### config.mk
export PLATFORM = ihp-sg13g2
export DESIGN_NAME = run_length_detector
export DESIGN_NICKNAME = d
export VERILOG_FILES = /design/src/rtl/run_det_pkg.sv /design/src/rtl/run_det_pending.sv /design/src/rtl/run_length_detector.sv
export SDC_FILE = /design/constraint.sdc
export NUM_CORES = 1
export LEC_CHECK = 0
export CAP_MARGIN = 10
export CORE_MARGIN = 24
export CORE_UTILIZATION = 52
export CTS_BUF_LIST = sg13g2_buf_4 sg13g2_buf_8
export DETAILED_ROUTE_END_ITERATION = 12
export DONT_BUFFER_PORTS = 1
export GPL_ROUTABILITY_DRIVEN = 0
export PLACE_DENSITY = 0.74
export RECOVER_POWER = 50
export SYNTH_ARGS = -nofsm -noshare
export SYNTH_HDL_FRONTEND = slang
export SYNTH_SLANG_ARGS = --single-unit
### constraint.sdc
create_clock -name clk -period 1.9 [get_ports clk]
set_clock_uncertainty 0.05 [all_clocks]
set_input_delay 0.475 -clock clk [delete_from_list [all_inputs] [get_ports clk]]
set_output_delay 0.475 -clock clk [all_outputs]
set_load 0.01 [all_outputs]
### src/rtl/run_det_pkg.sv
// Shared types for the programmable bounded-run detector.
// State encoding and match-mode constants.
package run_det_pkg;

    typedef enum logic [1:0] {
        WAIT_Z = 2'd0,
        ZERO   = 2'd1,
        RUN    = 2'd2
    } state_t;

    localparam logic MODE_EXACT   = 1'b0;
    localparam logic MODE_ATLEAST = 1'b1;

endpackage

### src/rtl/run_det_pending.sv
// Saturating up/down counter of unacknowledged hits.
// Also holds the sticky overflow flag for hits lost while full.
module run_det_pending #(
    parameter int W = 4
) (
    input  logic         clk,
    input  logic         rst,
    input  logic         hit,
    input  logic         ack,
    output logic [W-1:0] pending,
    output logic         ovf
);

    logic full;
    logic empty;

    assign full  = &pending;
    assign empty = (pending == '0);

    always_ff @(posedge clk or posedge rst) begin
        if (rst) begin
            pending <= '0;
            ovf     <= 1'b0;
        end else if (hit && !ack) begin
            if (full) ovf <= 1'b1;
            else      pending <= pending + 1'b1;
        end else if (ack && !hit && !empty) begin
            pending <= pending - 1'b1;
        end
    end

endmodule

### src/rtl/run_length_detector.sv
// Detects a zero-bounded run of ones of programmable length,
// queuing hits in a pending counter drained by ack.
module run_length_detector
    import run_det_pkg::*;
#(
    parameter int MAX_RUN = 15,
    parameter int PEND_W  = 4,
    parameter int CNT_W   = 8,
    parameter int RW      = $clog2(MAX_RUN + 1)
) (
    input  logic              clk,
    input  logic              rst,
    input  logic              i_valid,
    input  logic              i,
    input  logic [RW-1:0]     len,
    input  logic              mode,
    input  logic              ack,
    output logic              w,
    output logic [PEND_W-1:0] pending,
    output logic [CNT_W-1:0]  hit_cnt,
    output logic              ovf
);

    localparam logic [RW-1:0] RMAX = RW'(MAX_RUN);

    state_t        state, state_n;
    logic [RW-1:0] run, run_n;
    logic [RW:0]   run_inc;
    logic          len_ok;
    logic          match;
    logic          hit;

    assign run_inc = {1'b0, run} + 1'b1;
    assign len_ok  = (len != '0) && (len <= RMAX);
    assign match   = len_ok && ((mode == MODE_ATLEAST) ? (run >= len)
                                                       : (run == len));

    always_ff @(posedge clk or posedge rst) begin
        if (rst) begin
            state <= WAIT_Z;
            run   <= '0;
        end else begin
            state <= state_n;
            run   <= run_n;
        end
    end

    always_comb begin
        state_n = state;
        run_n   = run;
        hit     = 1'b0;
        if (i_valid) begin
            case (state)
                WAIT_Z: begin
                    if (!i) state_n = ZERO;
                end
                ZERO: begin
                    if (i) begin
                        state_n = RUN;
                        run_n   = RW'(1);
                    end
                end
                RUN: begin
                    if (i) begin
                        if (mode == MODE_EXACT && run_inc > {1'b0, len}) begin
                            state_n = WAIT_Z;
                            run_n   = '0;
                        end else if (run != RMAX) begin
                            run_n = run + 1'b1;
                        end
                    end else begin
                        // closing zero is also the next leading zero
                        hit     = match;
                        state_n = ZERO;
                        run_n   = '0;
                    end
                end
                default: begin
                    state_n = WAIT_Z;
                    run_n   = '0;
                end
            endcase
        end
    end

    always_ff @(posedge clk or posedge rst) begin
        if (rst)                      hit_cnt <= '0;
        else if (hit && !(&hit_cnt))  hit_cnt <= hit_cnt + 1'b1;
    end

    run_det_pending #(
        .W(PEND_W)
    ) u_pend (
        .clk    (clk),
        .rst    (rst),
        .hit    (hit),
        .ack    (ack),
        .pending(pending),
        .ovf    (ovf)
    );

    assign w = (pending != '0);

endmodule
; After elaboration in Yosys (flattened, before gate mapping)
; Cells that the tools add are included.
[op_classes]
add_sub_neg = 5
magnitude_cmp = 2
eq_ne = 9
n_mux = 17
n_bitwise = 2
reduce_logical = 21
[ops]
columns = cell, count
row1 = two-way mux 4 bit, 7
row2 = one-hot mux 4 bit (3 select lines), 1
row3 = AND reduction 4 bit, 3
row4 = "adder 4 x 1 -> 4 bit, second input constant", 2
row5 = "adder 8 x 1 -> 8 bit, second input constant", 1
row6 = two-way mux 2 bit, 4
row7 = "inequality test 4 bit, second input constant", 2
row8 = AND reduction 8 bit, 1
row9 = nonzero test 4 bit, 2
row10 = logical AND 1 bit, 6
row11 = "inequality test 2 bit, second input constant", 3
row12 = one-hot mux 2 bit (3 select lines), 1
row13 = "adder 4 x 1 -> 5 bit, second input constant", 1
row14 = greater-than comparator 5 x 4 -> 1 bit, 1
row15 = AND reduction 5 bit, 1
row16 = equality test 4 bit, 1
row17 = greater-or-equal comparator 4 bit, 1
row18 = logical NOT 1 bit, 4
row19 = logical NOT 4 bit, 1
row20 = two-way mux 1 bit, 4
row21 = "subtractor 4 x 1 -> 4 bit, second input constant", 1
row22 = "inequality test 3 bit, second input constant", 1
row23 = "equality test 2 x 1 -> 1 bit, second input constant", 1
row24 = "equality test 2 bit, second input constant", 1
row25 = 4 further kinds, 5
[word_totals]
reg_bits = 19
in_bits = 10
out_inout_bits = 14
wordCells = 61

; Logic depth before layout (Yosys ltp)
; Gate-level depths: netlist (run 1).
[logic_depth]
depth_word = 11
mapped_depth = 8
depth_no_buf = 7

; Hierarchy
; Synthesis (run 1) repeated with hierarchy kept, for this count alone.
[hier_totals]
hier_cells = 163
hier_area_um2 = 2445.7
[by_module_without_submodules]
columns = module, n_inst, cells_per_inst, area_each_um2, seq_area_each_um2
row1 = run_length_detector, 1, 124, 1859.7, 685.8
row2 = run_det_pending, 1, 39, 586.0, 244.9

; Least setup slack after synthesis (run 1)
; Ideal clock, no wire load.
[synth_timing]
path_type = input port to flip-flop
start = in i_valid
end = reg u_pend.pending[0]
setup_ns = 0.135
arrival_ns = 1.239
required_ns = 1.715
slack_ns = 0.476
path_stages = 8
path_buffers = 1
cell_sequence = nand2_1 -> or4_1 -> a21oi_1 -> o21ai_1 -> buf_4 -> or2_2 -> and3_1 -> nor4_2
[synth_via]
elab_chain_cells = 6
word_cells_on_any_way = 9
classes_between = eq/ne (1) / mux (2) / reduce/logical (6)
[synth_lines]
columns = item, line_no
row1 = start: declaration, run_length_detector.sv:13  ; input logic i_valid,
row2 = two-way mux 1 bit *, run_length_detector.sv:52  ; if (i_valid) begin
row3 = logical NOT 1 bit, run_det_pending.sv:27  ; end else if (ack && !hit && !empty) begin
row4 = logical AND 1 bit (2 in series), run_det_pending.sv:27
row5 = nonzero test 2 bit (no line), -
row6 = AND reduction 2 bit (no line), -
row7 = end signal: assignment, run_det_pending.sv:26  ; else pending <= pending + 1'b1;
row8 = end signal: assignment, run_det_pending.sv:28  ; pending <= pending - 1'b1;
row9 = end: declaration, run_det_pending.sv:10  ; output logic [W-1:0] pending,
; Mark *: on every way between the ends. The rest lies on a longest branch, timed or not.
; A chain may end at the register's enable or synchronous reset.

; Worst setup path after layout (run 1)
[layout_timing]
start = reg run[0]
end = reg u_pend.pending[2]
[layout_via]
elab_chain_cells = 11
word_cells_on_any_way = 15
classes_between = order compare (1) / eq/ne (2) / mux (5) / reduce/logical (7)
[layout_lines]
columns = item, line_no
row1 = start: declaration, run_length_detector.sv:27  ; logic [RW-1:0] run, run_n;
row2 = start signal: assignment, run_length_detector.sv:44  ; run <= run_n;
row3 = greater-or-equal comparator 4 bit / equality test 4 bit (equally long branches), "run_length_detector.sv:35, run_length_detector.sv:36"
row4 = two-way mux 1 bit *, run_length_detector.sv:35  ; assign match = len_ok && ((mode == MODE_ATLEAST) ? (run >= len)
row5 = logical AND 1 bit *, run_length_detector.sv:35
row6 = two-way mux 1 bit *, run_length_detector.sv:64  ; if (i) begin
row7 = two-way mux 1 bit *, run_length_detector.sv:53  ; case (state)
row8 = two-way mux 1 bit *, run_length_detector.sv:52
row9 = logical NOT 1 bit, run_det_pending.sv:27
row10 = logical AND 1 bit (2 in series), run_det_pending.sv:27
row11 = nonzero test 2 bit (no line), -
row12 = AND reduction 2 bit (no line), -
; Marks and branches as above.

==> results of run 1 <==
## per-layer routing
metal / vias up / routed length [um] / track usage / share of wire
Metal5: - / 0 / 0 / 0
Metal3: 32 / 1445 / 0.06213 / 0.41
Metal2: 393 / 1946 / 0.1156 / 0.55
Metal1: 488 / - / - / -
Metal4: 0 / 139 / 0 / 0.039
## kinds of logic (layout without fill, tap and decap cells)
| kind of cell | after synthesis | count (layout) | share of synthesized area |
|---|---|---|---|
| compound gates | 30 | 30 | 0.1473 |
| flops | 19 | 19 | 0.4581 |
| buf+inv | 17 | 25 | 0.05090 |
| xor+xnor | 10 | 10 | 0.07143 |
| simple gates | 55 | 55 | 0.2723 |
## power by group
part	total, mW	internal [mW]	switching, mW
sequential	0.703	0.620	0.0831
clock	0.176	0.0979	0.0780
combinational	0.181	0.0822	0.0985
## state kept, by name (all words and copies together) (netlist names)
name,flops
hit_cnt,8
run,4
state,2
u_pend.ovf,1
u_pend.pending,4
## cell usage after synthesis (2+ instances only)
cell | count | area [um2]
dfrbpq_1 | 19 | 930.8
inv_1 | 15 | 81.65
a21oi_1 | 13 | 117.9
nand2_1 | 11 | 79.83
nor2_1 | 11 | 79.83
o21ai_1 | 9 | 81.65
xnor2_1 | 8 | 116.1
nand3_1 | 7 | 63.50
nand2b_1 | 4 | 36.29
nand4_1 | 4 | 43.55
a21o_1 | 3 | 38.10
a22oi_1 | 3 | 32.55
a221oi_1 | 2 | 29.03
and4_1 | 2 | 29.03
nor3_1 | 2 | 18.14
nor3_2 | 2 | 32.66
nor4_2 | 2 | 43.55
or3_1 | 2 | 25.40
xor2_1 | 2 | 29.03
## area by class of cell
type                            instances  area, um2  area share
Multi-Input combinational cell         95      997.9      0.4713
Clock inverter                          1      5.443    0.002571
Inverter                               16      88.91     0.04199
Sequential cell                        19      930.8      0.4396
Clock buffer                            5      72.58     0.03428
Timing Repair Buffer                    3      21.77     0.01028
## critical path, stage by stage (launching register included)
cell and delay (ns):
dfrbpq_1 0.24, nand2b_1 0.12, a21oi_1 0.07, a221oi_1 0.06
o21ai_1 0.33, buf_1 0.19, nand3_1 0.15, or3_1 0.16
a22oi_1 0.07
## through the flow
step                  util  power (mW)  area [um2]  hold slack [ns]
detailed placement  0.5764      0.8864        2039           0.2716
finish              0.5985       1.059        2117           0.2731
CTS                 0.5985       1.068        2117           0.2816
global placement    0.5764      0.8749        2039           0.2669
floorplan                -      0.8322        2032           0.2342
global route        0.5985       1.126        2117           0.3042
## worst max-delay path by stage
| stage | depth (start not counted) | start | endpoint | slack (ns) |
|---|---|---|---|---|
| 2_1_floorplan | 8 | i_valid | u_pend.pending[0]$_DFFE_PP0P_ | 0.48 |
| 6_report | 8 | run[0]$_DFFE_PP0P_ | u_pend.pending[2]$_DFFE_PP0P_ | 0.34 |
| 3_3_place_gp | 8 | len[1] | u_pend.pending[2]$_DFFE_PP0P_ | 0.23 |
| 4_1_cts | 8 | run[0]$_DFFE_PP0P_ | u_pend.pending[2]$_DFFE_PP0P_ | 0.34 |
| 5_1_grt | 8 | run[0]$_DFFE_PP0P_ | u_pend.pending[2]$_DFFE_PP0P_ | 0.23 |
| 3_5_place_dp | 8 | len[2] | u_pend.pending[2]$_DFFE_PP0P_ | 0.16 |
==> flow_metrics.tcl, run 1 <==
set metrics [dict create \
    status "finished, final reports clean" \
    worst_pin_slew_ns 0.3497 \
    clk_pin_slew_ns 0.04 \
    critPathMaxFanout 8 \
    cts_setup_buffers 0 \
    drv_cap 0 \
    port_buffers 0 \
    worst_r2r_endpoint "u_pend.pending[2]$_DFFE_PP0P_" \
    row_count 15 \
    path_class "register to register" \
    area_growth_pct 4.196 \
    grt_pass1_wl_um 5738 \
    cts_root_buf "buf_4" \
    required_ns 1.90 \
    cts_buffer_depth 2 \
    cts.sinks 19 \
    setup_tns_ns 0 \
    nFillCells 187 \
    synth_warnings 1 \
    vias 913 \
    wl_per_cell_um 25.40 \
    cts_tree "done" \
    io_pins 24 \
    synth.distinct_cells 29 \
    fanout_violations 0 \
    totalWireLength_um 3531 \
    placed_cells 133 \
    htreeDepth 2 \
    period_needed_ns 1.565 \
    worstPathArrival_ns 1.57 \
    start_kind "register" \
    grt_max_degree 9 \
    first_pass_iters 4 \
    track_usage 0.04285 \
    core_um2 3538 \
    peakVddDrop_mv 3.557 \
    cts-resized-gates 0 \
    min_path_type "register to register" \
    grt_pass1_vias 898 \
    rsz0062_at_grt "false" \
    syn_area_um2 2032 \
    ff2ff_path_depth 8 \
    cts_hold_buf 0 \
    antenna_found_initial 0 \
    relSlewSlack 0.8605 \
    period_share 0.8236 \
    final_common_cell "dfrbpq_1" \
    clock_latency_ns 0.18 \
    avgSynthCellArea_um2 15.51 \
    holdPathStages 2 \
    start_util 0.5744 \
    layout-drive-gt1-share 0.1007 \
    drv_slew 0 \
    r2r_slack_ns 0.34 \
    diodes 0 \
    end_kind "register" \
    die_x_um 110.5 \
    syn_inst 131 \
    stdcell_count 139 \
    hold_start "u_pend.ovf$_DFFE_PP0P_" \
    taps 0 \
    layout.nets 150 \
    synth-seq-cells 19 \
    die_h_um 110.5 \
    finalSetupViolations 0 \
    leakage_nw 97.25 \
    final_antenna_net_count 0 \
    final_hold_viol_count 0 \
    hold_path_end "u_pend.ovf$_DFFE_PP0P_" \
    numCtsBuffers 5 \
    power_density_nw_per_um2 500.3 \
    final_cell_mix "dfrbpq_1 (19), inv_1 (16), a21oi_1 (13), nor2_1 (11), nand2_1 (11)" \
    grt_overflow_total 0 \
    setup_slack_ns 0.3352 \
    drc 0 \
    dieArea_um2 12210 \
    place_hpwl_um 2783 \
    via_per_inst 6.568 \
    seq_area_frac_synth 0.4581 \
    fmax_mhz 639.1 \
    syn_nets 141 \
    synthFlopType "dfrbpq_1" \
    drtIter0Drc 94 \
    place_ws_ns 0.1566 \
    reg2reg_from "run[0]$_DFFE_PP0P_" \
]
Power figures use the tool's default switching activity.
==> run 2: changes to the inputs <==
- clock period: 1.9 -> 1.5 ns (I/O delays scaled with it)
==> run 2 against run 1 <==
  * Die area unchanged
  * Critical path depth is the same
  * Final cell count up 2.9%
  * Clock power grew 31%
  * Flip-flop and latch count is the same
  * Worst hold slack got worse by 0.053 ns
  * Via count up 6.6%
  * Utilization is 1.3 points higher
  * Maximum frequency increased by 17%
  * Sequential power is 25% higher
  * First-iteration DRC count rose by 69%
  * Critical endpoint is now u_pend.pending[0]$_DFFE_PP0P_
==> flow_metrics.tcl, run 2 (same netlist as run 1, synthesis figures left out) <==
set metrics [dict create \
    status "finished, final reports clean" \
    io_pins 24 \
    antenna_found_initial 0 \
    drc 0 \
    place_area_um2 2061 \
    wl_metal3_um 1453 \
    start_util 0.5744 \
    numCtsBuffers 5 \
    cts_root_buf "buf_4" \
    via_per_inst 6.804 \
    r2r_slack_ns 0.16 \
    final_cell_mix "dfrbpq_1 (19), inv_1 (16), a21oi_1 (13), nor2_1 (11), nand2_1 (11)" \
    worstPathArrival_ns 1.34 \
    path_class "register to register" \
    wl_metal2_um 2000 \
    area_growth_pct 6.428 \
    finalSetupViolations 0 \
    row_count 15 \
    leakage_nw 94.62 \
    grt_max_degree 9 \
    rsz0062_at_grt "false" \
    cts.sinks 19 \
    drv_slew 0 \
    end_kind "register" \
    layout-drive-gt1-share 0.1049 \
    clock_latency_ns 0.18 \
    layout.nets 154 \
    first_pass_iters 4 \
    taps 0 \
    cts_buffer_depth 2 \
    die_x_um 110.5 \
    finalInstanceArea_um2 2163 \
    dieArea_um2 12210 \
    peakVddDrop_mv 6.117 \
    startpoint "run[2]$_DFFE_PP0P_" \
    wl_per_cell_um 25.44 \
    grt_pass1_vias 957 \
    port_buffers 0 \
    period_share 0.8954 \
    grt_overflow_total 0 \
    vias 973 \
    required_ns 1.50 \
    clk_pin_slew_ns 0.04 \
    core_um2 3538 \
    largest_reg_flops 8 \
    relSlewSlack 0.8930 \
    totalWireLength_um 3638 \
    worst_pin_slew_ns 0.2683 \
    hold_start "i_valid" \
    worst_r2r_endpoint "u_pend.pending[0]$_DFFE_PP0P_" \
    drv_cap 0 \
    track_usage 0.04469 \
    hold_path_end "state[0]$_DFFE_PP0P_" \
    diodes 0 \
    min_path_type "primary input to register" \
    holdPathStages 1 \
    largest-register "hit_cnt" \
    fmax_mhz 744.5 \
    final_antenna_net_count 0 \
    htreeDepth 2 \
    final_hold_viol_count 0 \
    fanout_violations 0 \
    ff2ff_path_depth 8 \
    final_common_cell "dfrbpq_1" \
    power_density_nw_per_um2 628.3 \
    critPathMaxFanout 8 \
    drtIter0Drc 159 \
    reg_top3 "hit_cnt (8), run (4), u_pend.pending (4)" \
    reg2reg_from "run[2]$_DFFE_PP0P_" \
    setup_tns_ns 0 \
    wl_metal4_um 185 \
    cts_tree "done" \
    die_h_um 110.5 \
    period_needed_ns 1.343 \
    start_kind "register" \
    grt_pass1_wl_um 6055 \
    top_layer "Metal4" \
    place_hpwl_um 2880 \
]
==> run 2: final cells by class <==
class / count / area, um2
inverter: 16 / 88.91
clock buffer: 5 / 72.58
timing repair buffer: 7 / 67.13
multi-input combinational: 95 / 997.9
fill: 194 / 1375
sequential: 19 / 930.8
clock inverter: 1 / 5.443
==> run 2: power breakdown <==
| group | internal [mW] | switching [mW] |
|---|---|---|
| clock network | 0.124 | 0.105 |
| logic | 0.110 | 0.141 |
| registers | 0.784 | 0.0933 |
| total | 1.02 | 0.340 |
==> run 2: timing repair <==
action	in CTS	in global routing
gates resized for setup	0	0
setup endpoints to repair	0	9
setup buffers	0	1
hold buffers	0	0
==> run 2: layer usage <==
layer,global-route usage,vias up
Metal1,-,498
Metal2,0.1229,439
Metal3,0.06302,36
Metal5,0,-
Metal4,0,0
==> run 2: how the worst max path moves through the flow <==
stage                                         end  slack, ns  cells past startpoint
floorplan           u_pend.pending[0]$_DFFE_PP0P_       0.18                      8
global placement    u_pend.pending[1]$_DFFE_PP0P_       0.03                      8
detailed placement  u_pend.pending[2]$_DFFE_PP0P_      0.006                      7
CTS                 u_pend.pending[0]$_DFFE_PP0P_       0.11                      7
global route        u_pend.pending[1]$_DFFE_PP0P_       0.01                      9
finish              u_pend.pending[0]$_DFFE_PP0P_       0.16                      8
==> run 2: stage by stage <==
step / worst slack [ns] / hold slack [ns] / utilization / power [mW] / instances
floorplan: 0.1763 / 0.2342 / - / 1.054 / 131
global placement: 0.03096 / 0.2672 / 0.5826 / 1.120 / 136
detailed placement: 0.005635 / 0.2673 / 0.5826 / 1.135 / 136
CTS: 0.1082 / 0.2218 / 0.6046 / 1.366 / 142
global route: 0.01167 / 0.2230 / 0.6113 / 1.448 / 143
finish: 0.1569 / 0.2198 / 0.6113 / 1.359 / 143
==> run 2: critical path, cell delays in order, from the launching register on <==
cell and delay [ns]:
dfrbpq_1 0.26, xnor2_1 0.13, nand4_1 0.11, a21oi_1 0.11, o21ai_1 0.09, buf_8 0.11, or2_2 0.14, and3_1 0.10
nor4_2 0.13
